$ cat src/rtl/hammer_multi.sv
// Whack-a-mole hit detector: synchronises board switches, scores rising edges against
// up to NUM_MOLES mole slots and keeps saturating hit/miss counters and streaks.
module hammer_multi #(
   parameter int unsigned NUM_SWITCHES = 18,
   parameter int unsigned NUM_MOLES    = 2,
   parameter int unsigned POS_W        = 5,
   parameter int unsigned COUNT_W      = 12,
   parameter int unsigned STREAK_W     = 8
) (
   input  logic                         clk,
   input  logic                         reset,
   input  logic                         enable,
   input  logic                         clear,
   input  logic [NUM_SWITCHES-1:0]      switches,
   input  logic [NUM_MOLES*POS_W-1:0]   mole_positions,
   input  logic [NUM_MOLES-1:0]         mole_valid,
   output logic                         hit,
   output logic [NUM_MOLES-1:0]         hit_mask,
   output logic                         miss,
   output logic [COUNT_W-1:0]           hit_count,
   output logic [COUNT_W-1:0]           miss_count,
   output logic [STREAK_W-1:0]          streak,
   output logic [STREAK_W-1:0]          best_streak
);

   localparam int unsigned PC_W  = $clog2(NUM_MOLES + 1);
   localparam int unsigned HC_W  = COUNT_W + 1;
   localparam int unsigned STS_W = STREAK_W + 1;

   logic [NUM_SWITCHES-1:0]           s1, s2, prev;
   logic [NUM_SWITCHES-1:0]           rise_c, covered_c;
   logic [NUM_MOLES-1:0][POS_W-1:0]   pos_c, pos_q;
   logic [NUM_MOLES-1:0]              whacked, whacked_c;
   logic [NUM_MOLES-1:0]              hittable_c, hit_mask_c;
   logic                              miss_c;
   logic [PC_W-1:0]                   pc_c;
   logic [HC_W-1:0]                   hc_sum_c, mc_sum_c;
   logic [STS_W-1:0]                  st_sum_c;
   logic [COUNT_W-1:0]                hit_count_c, miss_count_c;
   logic [STREAK_W-1:0]               streak_c, best_c;

   assign pos_c  = mole_positions;
   assign rise_c = s2 & ~prev;

   // Hit/miss decode and next-state for whacked flags, counters and streaks
   always_comb begin
      covered_c  = '0;
      hittable_c = '0;
      hit_mask_c = '0;
      whacked_c  = '0;
      pc_c       = '0;
      for (int unsigned i = 0; i < NUM_MOLES; i++) begin
         logic sel;
         logic moved;
         sel           = 1'b0;
         hittable_c[i] = mole_valid[i] & ~whacked[i] & (32'(pos_c[i]) < NUM_SWITCHES);
         for (int unsigned j = 0; j < NUM_SWITCHES; j++) begin
            if (32'(pos_c[i]) == j) begin
               sel          = sel | rise_c[j];
               covered_c[j] = covered_c[j] | hittable_c[i];
            end
         end
         hit_mask_c[i] = enable & hittable_c[i] & sel;
         pc_c          = pc_c + PC_W'(hit_mask_c[i]);
         // A mole that went down or moved is a fresh target
         moved         = ~mole_valid[i] | (pos_c[i] != pos_q[i]);
         whacked_c[i]  = hit_mask_c[i] | (whacked[i] & ~moved);
      end
      miss_c = enable & (|(rise_c & ~covered_c));

      hc_sum_c    = {1'b0, hit_count} + HC_W'(pc_c);
      hit_count_c = hc_sum_c[COUNT_W] ? '1 : hc_sum_c[COUNT_W-1:0];
      mc_sum_c    = {1'b0, miss_count} + HC_W'(miss_c);
      miss_count_c = mc_sum_c[COUNT_W] ? '1 : mc_sum_c[COUNT_W-1:0];

      st_sum_c = {1'b0, streak} + STS_W'(pc_c);
      if (miss_c)
         streak_c = '0;
      else
         streak_c = st_sum_c[STREAK_W] ? '1 : st_sum_c[STREAK_W-1:0];
      best_c = (streak_c > best_streak) ? streak_c : best_streak;
   end

   // Synchroniser and edge-detect history; never affected by clear or enable
   always_ff @(posedge clk or negedge reset) begin
      if (!reset) begin
         s1    <= '0;
         s2    <= '0;
         prev  <= '0;
         pos_q <= '0;
      end else begin
         s1    <= switches;
         s2    <= s1;
         prev  <= s2;
         pos_q <= pos_c;
      end
   end

   // Scoring state and registered outputs
   always_ff @(posedge clk or negedge reset) begin
      if (!reset) begin
         whacked     <= '0;
         hit         <= 1'b0;
         hit_mask    <= '0;
         miss        <= 1'b0;
         hit_count   <= '0;
         miss_count  <= '0;
         streak      <= '0;
         best_streak <= '0;
      end else if (clear) begin
         whacked     <= '0;
         hit         <= 1'b0;
         hit_mask    <= '0;
         miss        <= 1'b0;
         hit_count   <= '0;
         miss_count  <= '0;
         streak      <= '0;
         best_streak <= '0;
      end else begin
         whacked     <= whacked_c;
         hit         <= |hit_mask_c;
         hit_mask    <= hit_mask_c;
         miss        <= miss_c;
         hit_count   <= hit_count_c;
         miss_count  <= miss_count_c;
         streak      <= streak_c;
         best_streak <= best_c;
      end
   end

endmodule
$ cat config.mk
export PLATFORM = asap7
export DESIGN_NAME = hammer_multi
export DESIGN_NICKNAME = d
export VERILOG_FILES = /design/src/rtl/hammer_multi.sv
export SDC_FILE = /design/constraint.sdc
export NUM_CORES = 1
export LEC_CHECK = 0
export ABC_AREA = 1
export BUFFER_PORTS_ARGS = -buffer_cell BUFx2_ASAP7_75t_R
export CORE_UTILIZATION = 48
export CORNER = BC
export CTS_CLUSTER_DIAMETER = 10
export DETAILED_ROUTE_END_ITERATION = 8
export PLACE_DENSITY = 0.69
export SLEW_MARGIN = 10
export SYNTH_ARGS = -nofsm -noshare
export SYNTH_HDL_FRONTEND = slang
export SYNTH_SLANG_ARGS = --single-unit
$ cat constraint.sdc
# times in ps, capacitances in fF
create_clock -name clk -period 1650 [get_ports clk]
set_clock_uncertainty 5 [all_clocks]
set_input_delay 330 -clock clk [delete_from_list [all_inputs] [get_ports clk]]
set_output_delay 330 -clock clk [all_outputs]
set_load 1 [all_outputs]
# ---- Word level (Yosys, flattened, before mapping)
# Index checks and enable logic that the tools add are counted.
dict set report classes {
  n_addsub 4
  n_lt_le_gt_ge 3
  eq_ne 36
  mux 85
  bitwise 77
  reduce_logical 5
}
# op count
set op_table {}
lappend op_table {{5-bit by 4-bit equality test with 1-bit output (second input constant)} 16}
lappend op_table {{1-bit 2-to-1 mux} 74}
lappend op_table {{1-bit bitwise OR} 56}
lappend op_table {{12-bit 2-to-1 mux} 4}
lappend op_table {{5-bit by 3-bit equality test with 1-bit output (second input constant)} 8}
lappend op_table {{8-bit 2-to-1 mux} 5}
lappend op_table {{18-bit AND} 2}
lappend op_table {{18-bit inverter} 2}
lappend op_table {{5-bit by 2-bit equality test with 1-bit output (second input constant)} 4}
lappend op_table {{5-bit equality test (second input constant)} 4}
lappend op_table {{18-bit OR reduction} 1}
lappend op_table {{12-bit by 1-bit adder with 13-bit output} 1}
lappend op_table {{12-bit by 2-bit adder with 13-bit output} 1}
lappend op_table {{1-bit AND} 11}
lappend op_table {{5-bit by 1-bit equality test with 1-bit output (second input constant)} 2}
lappend op_table {{5-bit logical NOT} 2}
lappend op_table {{5-bit < comparator (second input constant)} 2}
lappend op_table {{5-bit inequality test} 2}
lappend op_table {{8-bit by 2-bit adder with 9-bit output} 1}
lappend op_table {{8-bit greater-than comparator} 1}
lappend op_table {{1-bit inverter} 6}
lappend op_table {{2-bit 2-to-1 mux} 2}
lappend op_table {{1-bit by 1-bit adder with 2-bit output} 1}
lappend op_table {{2-bit nonzero test} 1}
lappend op_table {{2-bit OR reduction} 1}
dict set report word_totals {
  reg_bits 110
  in_bits 34
  output_inout_bits 44
  wordCells 223
}

# ---- Depth between registers and ports, before layout
# Gate-level depths: netlist of run 1.
dict set report logic_depth {
  depth_word 45
  depth_mapped 27
  depth_no_buf 27
}

# ---- Worst setup path after synthesis of run 1
# Ideal clock, no wire load.
dict set report synth_path {
  kind {input to register}
  start {in mole_positions[0]}
  end {reg best_streak[0]}
  setup_ps 6.5
  arrival_time_ps 786.1
  required_ps 1638.5
  path_slack_ps 852.4
  stages 26
  n_path_buf 1
  cell_sequence {BUFx2 > INVx1 > NAND2x1 > INVx1 > AND3x1 > AOI21x1 > AND5x1 > AND5x1 > NAND2x1 > AND3x1 > FAx1 > NOR2x1 > NAND2x1 > NOR2x1 > AND3x1 > AND3x1 > INVx1 > OAI21x1 > INVx1 > OAI21x1 > NAND3x1 > NOR3x1 > NAND2x2 > OAI21x1 > NAND2x2 > OAI21x1}
}
dict set report synth_via {
  elab_chain_len 43
  word_cells_on_any_way 123
  classes_between {add/sub (2); order compare (2); eq/ne (17); mux (58); bitwise (41); reduce/logical (3)}
}
# element line
set synth_lines {}
lappend synth_lines {{start, declared} 15} ;# input logic [NUM_MOLES*POS_W-1:0] mole_positions,
lappend synth_lines {{5-bit logical NOT} 58} ;# if (32'(pos_c[i]) == j) begin
lappend synth_lines {{1-bit 2-to-1 mux} 58}
lappend synth_lines {{1-bit bitwise OR} 59} ;# sel = sel | rise_c[j];
lappend synth_lines {{1-bit 2-to-1 mux} 58}
lappend synth_lines {{1-bit bitwise OR} 59}
lappend synth_lines {{1-bit 2-to-1 mux} 58}
lappend synth_lines {{1-bit bitwise OR} 59}
lappend synth_lines {{1-bit 2-to-1 mux} 58}
lappend synth_lines {{[... 27 more ...]} n/a}
lappend synth_lines {{1-bit 2-to-1 mux} 58}
lappend synth_lines {{1-bit AND} 63} ;# hit_mask_c[i] = enable & hittable_c[i] & sel;
lappend synth_lines {{1-bit by 1-bit adder with 2-bit output} 64} ;# pc_c = pc_c + PC_W'(hit_mask_c[i]);
lappend synth_lines {{8-bit by 2-bit adder with 9-bit output} 76} ;# st_sum_c = {1'b0, streak} + STS_W'(pc_c);
lappend synth_lines {{8-bit 2-to-1 mux} 80} ;# streak_c = st_sum_c[STREAK_W] ? '1 : st_sum_c[STREAK_W-1:0];
lappend synth_lines {{8-bit 2-to-1 mux *} 77} ;# if (miss_c)
lappend synth_lines {{8-bit greater-than comparator or 8-bit 2-to-1 mux (tied branches)} 81} ;# best_c = (streak_c > best_streak) ? streak_c : best_streak;
lappend synth_lines {{2-bit nonzero test (no line) or 8-bit 2-to-1 mux (tied branches)} n/a}
lappend synth_lines {{end signal, assigned} 127} ;# best_streak <= best_c;
lappend synth_lines {{end, declared} 23} ;# output logic [STREAK_W-1:0] best_streak
# Mark *: on every way between the ends. The rest lies on a longest branch, timed or not. The select of a mux whose other input is x is not followed.
# A chain may end at the register's enable or synchronous reset.

# ---- Worst setup path after layout of run 1
dict set report layout_path {
  start {in mole_positions[2]}
  end {reg best_streak[4]}
}
# The elaborated chain is that of the path after synthesis.

==> results of run 1 <==
==> cell usage after synthesis <==
library cell	count
OA211x2	3
AND4x1	2
FAx1	2
TIEHIx1	1
AND5x1	4
BUFx8	1
NOR3x1	10
OR3x1	1
NAND2x2	5
NAND2x1	76
OR2x2	1
NOR2x2	4
INVx1	145
AND2x2	19
AO21x1	12
AND3x1	33
INVx5	1
BUFx2	8
BUFx12f	1
NOR2x1	84
NAND3x1	23
INVx2	2
OR4x1	19
OAI21x1	40
XOR2x2	18
OA21x2	12
XNOR2x2	6
DFFASRHQNx1	110
AOI211x1	2
AOI21x1	33
BUFx6f	5
OR5x1	2
BUFx3	5
==> power breakdown <==
part           switching (mW)  internal [mW]  leakage, nW
Clock                  0.0351         0.0237         1.50
Combinational          0.0190        0.00811         38.2
Sequential            0.00154         0.0721         12.2
Total                  0.0557          0.104         51.9
==> per-stage QoR <==
stage / area (um2) / hold slack, ps / util (%)
after floorplan: 99.17 / 25.83 / -
after global placement: 105.7 / 25.86 / 54.86
after detailed placement: 105.7 / 26.22 / 54.86
after CTS: 107.7 / 23.77 / 55.94
after global routing: 107.7 / 24.15 / 55.94
final: 107.7 / 23.02 / 55.94
==> flip-flops by register name, summed over array words and instances, names as in the netlist <==
register and cells:
s1 18, hit_count 12, best_streak 8, miss_count 12, miss 1, whacked 2
streak 8, s2 18, pos_q 10, hit 1, hit_mask 2, prev 18
==> worst max-delay path by stage <==
stage / cells past startpoint / slack (ps) / endpoint / start
after floorplan: 26 / 852 / best_streak[0] / mole_positions[0]
after global placement: 25 / 814 / best_streak[2] / mole_positions[2]
after detailed placement: 25 / 806 / best_streak[6] / mole_positions[2]
after CTS: 25 / 859 / best_streak[4] / mole_positions[2]
after global routing: 26 / 835 / best_streak[4] / mole_positions[0]
final: 25 / 857 / best_streak[4] / mole_positions[2]
==> critical path: cells and delay by family <==
kind | cells | cell delay [ps]
AO/OA/AOI/OAI | 5 | 66
adder cells (fa/ha/maj) | 1 | 34
buffers and inverters | 4 | 77
AND/OR/NAND/NOR | 15 | 316
==> area by class of cell <==
| class | count | share of cell area, % |
|---|---|---|
| inverter | 148 | 6.090 |
| tie | 110 | 4.466 |
| clock buffer | 11 | 1.286 |
| timing repair buffer | 78 | 5.292 |
| clock inverter | 5 | 0.6361 |
| multi-input combinational | 411 | 40.76 |
| tap | 102 | 2.761 |
| sequential | 110 | 38.71 |
==> cells in the final DEF (no fill, tap or decap), drive strengths merged, types with 3 or more instances in the layout <==
cell type    n
NAND2       81
TIEHI      110
AND5         4
AND2        19
OA211        3
OA21        12
AND3        33
BUF         89
DFFASRHQN  110
INV        152
NOR3        10
AOI21       33
NOR2        88
NAND3       23
OR4         19
XNOR2        6
XOR2        18
OAI21       40
AO21        12
==> kinds of logic (layout without fill, tap and decap cells) <==
kind of cell | after synthesis | count (layout) | synth area share (%)
AOI/OAI and AO/OA | 102 | 102 | 12.17
xor gates and xnor gates | 24 | 24 | 4.077
adders and majority gates | 2 | 2 | 0.4324
buffers and inverters | 168 | 242 | 9.266
DFF | 110 | 110 | 44.17
other | 1 | 110 | 0.04633
and+or+nand+nor | 283 | 283 | 29.84
==> layer usage <==
layer,vias up,wire length (um)
M1,2380,-
M7,-,0
M2,3347,678
M6,0,0
M5,0,49
M4,56,143
M3,322,794
==> metrics, run 1 <==
CP required 1690 ps; Rel. slew slack 47.87%; period utilization 48.08%; largest cells by area after synthesis DFFASRHQNx1 44%, NOR2x1 7.8%, NAND2x1 7.0%; status finished, final reports clean; Worst-Skew Late Latency 51 ps; setup ws final 856.7 ps; htree depth 3; crit path DAT about 830 ps; Final setup viols 0; setup total negative slack 0 ps; Finished Layout Cells about 980; cell row count 51; hold_buf cts 0; Clock Sink Count 110; Highest Clock Rate 1261 MHz; wire per inst around 1.7 um; DRC 0; clock slew at reported path FFs ~23 ps; Synth Cell Area 94.41 um2; starting DRC count in detailed routing ~150; Reg-to-Reg End best_streak[6]; IO Pins 78; Hold Fails Final Rpt 0; Seq cells post-synth 110; Final Power 0.1596 mW; most used cell, CP OAI21x1; TritonCTS buffer count 9; CP max FO 10; CTS tree done; nets 904; unrepaired setup endpoints after global routing no; # resized after CTS 0; Starting Density 49.02%; M3 Track Usage GR 15.25%; largest net degree at the start of global routing 67; Max Cap Viol 0; number of distinct library cells after synthesis 33; first-pass GRT wire length 2.694 mm; Worst-Margin Slew 166.8 ps; share of the synthesized area in the top cell type 44.17%; Max Slew Vio Count 0; total wire length 1.666 mm; setup slack, reg-to-reg 1138 ps; M2 usage 19.72%; post-synth top area cell DFFASRHQNx1; hold depth 1; Final Critical Period 793.3 ps; Crit-path slowest cell FAx1; hold path start s1[17]; Final GP Congestion between 0.5 and 0.6; DP Wirelength 1.335 mm; CTS Buffer Depth 2; multi-input logic area 43.92 um2; root buffer cell BUFx4; synthesis warning total 1; Post-CTS Setup Bufs 0; die width 16.02 um; Max stage delay on crit path 34 ps; Leak 51.90 nW; Setup crit end kind register; FF-to-FF Start s2[17]; GRT overflow 0; Hold Path Class reg -> reg; n_diodes 0; worst vdd rail ir drop 0.5456 mV; die height 16.02 um; Placed Instances about 960; worst hold endpoint s2[17]; DRT antenna net count 0; core area 192.6 um2; register area share after synthesis roughly 44%; crit start category primary input; vias 6105; die footprint roughly 260 um2; Via density 6.262; share of layout cells above drive strength 1 18.90%; register area between 40 and 50 um2; area grow syn2layout 14.12%; vias in the first global route 5498; worst setup path class in -> reg; cell count after synthesis 690; GRT Total Usage 8.029%; Avg Cell Area, Syn 0.1368 um2; Place WS between 800 and 900 ps; routing usage on M4 2.193%; Buffers on Ports 77; gr busiest metal M2; Filler cells approximately 1.1k; 1st-pass router iterations 4; PwrDens 1481 mW/mm2; R2R depth 24
No activity file was read; power rests on OpenSTA's default activity.
==> run 2, diff against run 1 <==
clock period = 820 ps   (was 1650 ps; I/O delays follow)
==> run 2 against run 1 <==
  * Clock power increased by 110%
  * Utilization grew 0.061 points
  * Via count is 0.46% higher
  * Clock-buffer cell count increased by 1
  * Register-to-register slack got worse by 830 ps
  * Critical path depth unchanged
  * Sequential power is 100% higher
  * Design area rose by 0.11%
  * Worst hold slack improved by 0.37 ps
==> metrics, run 2 (same netlist as run 1, synthesis figures left out) <==
multi-input logic area 43.92 um2; core area 192.6 um2; unrepaired setup endpoints after global routing no; Max stage delay on crit path 34 ps; DRT antenna net count 0; CP max FO 10; Placed Area between 100 and 150 um2; Hold Path Class reg -> reg; TritonCTS buffer count 9; Final GP Congestion 0.5741; Worst-Skew Late Latency between 50 and 60 ps; IO Pins roughly 80; Worst-Margin Slew 170.4 ps; Rel. slew slack 46.75%; largest net degree at the start of global routing 65; share of layout cells above drive strength 1 18.90%; Leak 52.02 nW; R2R depth 24; crit start category primary input; Clock Sink Count 110; Final Critical Period 630.6 ps; Final setup viols 0; Highest Clock Rate 1586 MHz; area grow syn2layout 14.24%; CP Launch Point mole_positions[2]; die width ~16 um; worst setup path class in -> reg; die footprint approximately 260 um2; Max Slew Vio Count 0; setup ws final 189.4 ps; clock slew at reported path FFs 23 ps; Buffers on Ports 77; Post-CTS Setup Bufs 0; n_diodes 0; # resized after CTS 0; most used cell, CP OAI21x1; GRT Total Usage under 10%; Reg-to-Reg End best_streak[5]; DP Wirelength 1.334 mm; GRT overflow 0; Crit-path slowest cell FAx1; register area 41.70 um2; CP required 859 ps; wire per inst 1.714 um; Starting Density 49.02%; vias in the first global route about 5.6k; Worst Setup EP best_streak[3]; Hold Fails Final Rpt 0; commonest non-fill, non-tap cell in the layout INVx1; starting DRC count in detailed routing roughly 140; status finished, final reports clean; setup total negative slack 0 ps; CTS tree done; PwrDens between 3000 and 4000 mW/mm2; setup slack, reg-to-reg 306 ps; htree depth 3; first-pass GRT wire length 2.719 mm; nets between 900 and 1k; CTS Buffer Depth 2; vias 6133; Finished Layout Cells roughly 980; hold_buf cts 0; Filler cells ~1.1k; Max Cap Viol 0; Place WS 140.0 ps; die height between 15 and 20 um; cell row count approximately 50; most frequent cells in the layout 145 x INVx1, 110 x DFFASRHQNx1, 110 x TIEHIx1; biggest regs prev x18, s1 x18, s2 x18; Setup crit end kind register; DRC 0; Design Area, Final 107.8 um2; total wire length 1.671 mm; crit path DAT ~670 ps; Placed Instances 959; period utilization 76.91%; Via density 6.290; Fin Hold WS 23.38 ps; FF-to-FF Start s2[17]; worst vdd rail ir drop 0.9494 mV; root buffer cell BUFx4; 1st-pass router iterations 6
[run 2: area by class of cell]
type	instances	area share [%]
Sequential cell	110	38.66
Inverter	148	6.084
Timing Repair Buffer	78	5.286
Multi-Input combinational cell	411	40.72
Tie cell	110	4.461
Clock buffer	12	1.447
Clock inverter	4	0.5813
Tap cell	102	2.758
[run 2: how the worst min path moves through the flow]
stage	start	end	slack, ps	cells after the start
final	s1[17]	s2[17]	23	1
after CTS	s1[15]	s2[15]	23	1
after global routing	s1[15]	s2[15]	24	1
after floorplan	s1[0]	s2[0]	26	1
after global placement	s1[12]	s2[12]	26	1
after detailed placement	s1[17]	s2[17]	26	1
[run 2: critical path, delay by kind of cell]
family / cells / cell delay, ps
and+or+nand+nor: 15 / 317
buffers and inverters: 4 / 77
AOI/OAI and AO/OA: 5 / 66
adders and majority gates: 1 / 34
[run 2: power by group]
group          internal [mW]  total, mW  switching, mW
sequential             0.145      0.148        0.00307
clock                 0.0525      0.123         0.0705
combinational         0.0163     0.0546         0.0383
[run 2: metrics by stage]
stage               utilization [%]  total power [mW]
floorplan                         -            0.1962
finish                        56.00            0.3258
detailed placement            54.86            0.2071
CTS                           56.00            0.3279
global route                  56.00            0.3364
global placement              54.86            0.2068
[run 2: routing by layer]
metal / wire, um / share of wire, % / up-vias / global-route usage [%]
M4: 142 / 8.5 / 60 / 2.374
M5: 62 / 3.7 / 0 / 2.653
M6: 0 / 0 / 0 / 0
M2: 685 / 41 / 3386 / 20.00
M1: - / - / 2380 / -
M3: 781 / 47 / 307 / 14.75
M7: 0 / 0 / - / 0
==> run 3, diff against run 2 <==
ABC_AREA = 0   (was 1)
clock period = 610 ps   (was 820 ps; I/O delays follow)
==> run 3 against run 2 <==
  * Critical path depth shrank 4
  * Register-to-register slack lost 180 ps
  * Combinational power grew 21%
  * Worst hold slack gained 0.31 ps
  * Via count grew 1.5%
  * Sequential power grew 34%
  * Wire length grew 3.2%
  * Non-clock buffer count grew 7
  * Largest power group unchanged
==> metrics, run 3 <==
unrepaired setup endpoints after global routing no; register area 41.70 um2; Worst-Margin Slew 188.0 ps; CTS tree done; die footprint 238.5 um2; GRT overflow 0; CP required 643 ps; DRC 0; Leak slightly below 50 nW; Buffers on Ports 77; hold_buf cts 0; n_diodes 0; Via density 7.066; Max Cap Viol 0; htree depth 3; area grow syn2layout 16.35%; period utilization 89.89%; wire per inst around 2.0 um; Rel. slew slack about two fifths; register area share after synthesis 48.05%; largest cells by area after synthesis DFFASRHQNx1 48%, INVx1 5.2%, NAND2x1 4.5%; most common cell in the netlist DFFASRHQNx1; IO Pins 78; total wire length 1.724 mm; vias in the first global route 5641; prevailing post-synth register cell DFFASRHQNx1; synthesis warning total 1; Final Power 0.4139 mW; Post-CTS Setup Bufs 0; Hold Path Class reg -> reg; Worst-Skew Late Latency 53 ps; crit start category primary input; vias 6225; Place WS 16.86 ps; Max Slew Vio Count 0; core area about 180 um2; Clock Sink Count 110; biggest regs prev x18, s1 x18, s2 x18; setup ws final 61.64 ps; hold depth 1; Filler cells 943; status finished, final reports clean; # resized after CTS 0; Avg Cell Area, Syn between 0.1 and 0.15 um2; R2R depth 21; GRT Total Usage 8.759%; setup total negative slack 0 ps; worst setup path class in -> reg; post-synth top area cell DFFASRHQNx1; DP Wirelength 1.323 mm; Commonest cells post-synth 110 x DFFASRHQNx1, 103 x INVx1, 45 x NAND2x1, 30 x AND2x2, 27 x OR3x1; Highest Clock Rate approximately 1800 MHz; share of layout cells above drive strength 1 26.18%; share of the synthesized area in the top cell type 48.05%; starting DRC count in detailed routing 164; Setup crit end kind register; first-pass GRT wire length around 2.8 mm; TritonCTS buffer count 9; die height 15.45 um; largest net degree at the start of global routing 61; crit path DAT 581 ps; CP max FO 8; Final GP Congestion 0.6081; die width approximately 15 um; Synth Cell Area 86.78 um2; Final Critical Period 548.4 ps; CTS Buffer Depth 2; most frequent cells in the layout 110 x DFFASRHQNx1, 110 x TIEHIx1, 103 x INVx1; Hold Fails Final Rpt 0; Seq cells post-synth 110; clock slew at reported path FFs ~24 ps; Final setup viols 0; multi-input logic area about 38 um2; cell count after synthesis 596; 1st-pass router iterations 4; Starting Density around 49%; cell row count 49; PwrDens 4099 mW/mm2; root buffer cell BUFx4; worst vdd rail ir drop 1.421 mV; DRT antenna net count 0; nets about 810; async set-reset flop share out of synthesis 100.0%; number of distinct library cells after synthesis between 40 and 50
## run 3: cell types whose count changed after synthesis, moves of 21 or more
cell | before | now
OAI21x1 | 40 | 11
NOR2x1 | 84 | 17
NAND3x1 | 23 | 2
INVx1 | 145 | 103
OR3x1 | 1 | 27
NAND2x1 | 76 | 45
## run 3: cell type report
type                    count  area share (%)
clock buffers              10          0.9820
clock inverters             6           1.300
inverters                 105           4.578
multi-input cells         357           37.94
flip-flops and latches    110           41.30
well taps                  98           2.830
tie cells                 110           4.765
repair buffers             85           6.311
## run 3: worst paths after layout
kind	from	endpoint	slack, ps
max in group asynchronous	reset	streak[3]	424
worst min register to register	s1[10]	s2[10]	24
worst max-delay path	mole_positions[1]	best_streak[5]	62
min in group asynchronous	reset	s1[11]	89
worst max register to register	s2[2]	best_streak[5]	125
worst min-delay path	s1[10]	s2[10]	24
## run 3: cell families (layout without fill, tap and decap cells)
logic type               count (synthesis)  in the layout  share of synthesized area (%)
AND/OR/NAND/NOR                        212            212                          23.27
buffers and inverters                  128            206                          7.762
AO/OA/AOI/OAI                          122            122                          16.58
flip-flops                             110            110                          48.05
XOR/XNOR                                19             19                          3.511
adder cells (fa/ha/maj)                  4              4                         0.7728
other                                    1            110                        0.05040
## run 3: layer usage
layer / GRT usage, % / routed length, um / vias to the layer above / share of wire, %
M3: 16.88 / 836 / 450 / 48
M1: - / - / 2298 / -
M6: 0 / 0 / 0 / 0
M2: 21.07 / 640 / 3417 / 37
M5: 2.287 / 52 / 0 / 3.0
M7: 0 / 0 / - / 0
M4: 2.804 / 194 / 60 / 11
## run 3: where the power goes
group,internal [mW],leakage (nW),total [mW],switching (mW)
Combinational,0.0232,35.2,0.0663,0.0431
Clock,0.0481,1.33,0.148,0.100
Sequential,0.195,12.2,0.199,0.00434
Total,0.266,48.8,0.414,0.148
## run 3: stage by stage
step,std cells,instance area [um2],utilization (%),hold WS (ps)
after global routing,881,101.0,56.99,25.01
after floorplan,705,91.55,-,25.83
after CTS,881,101.0,56.99,24.25
after detailed placement,865,98.66,55.69,26.05
after global placement,865,98.66,55.69,26.05
final,881,101.0,56.99,23.69
## run 3: worst max-delay path: stages
cell and delay (ps):
BUFx2 18, INVx1 17, OR3x1 31, OR3x1 23, OA211x2 27, OA21x2 13, AND4x1 12, INVx1 6
AND4x1 29, FAx1 23, OR4x1 45, OR2x2 30, NAND2x1 15, OA22x2 22, NOR2x1 7, AO221x1 23
OR3x1 25, AO32x1 23, AO31x2 17, AOI21x1 19, AO32x1 28
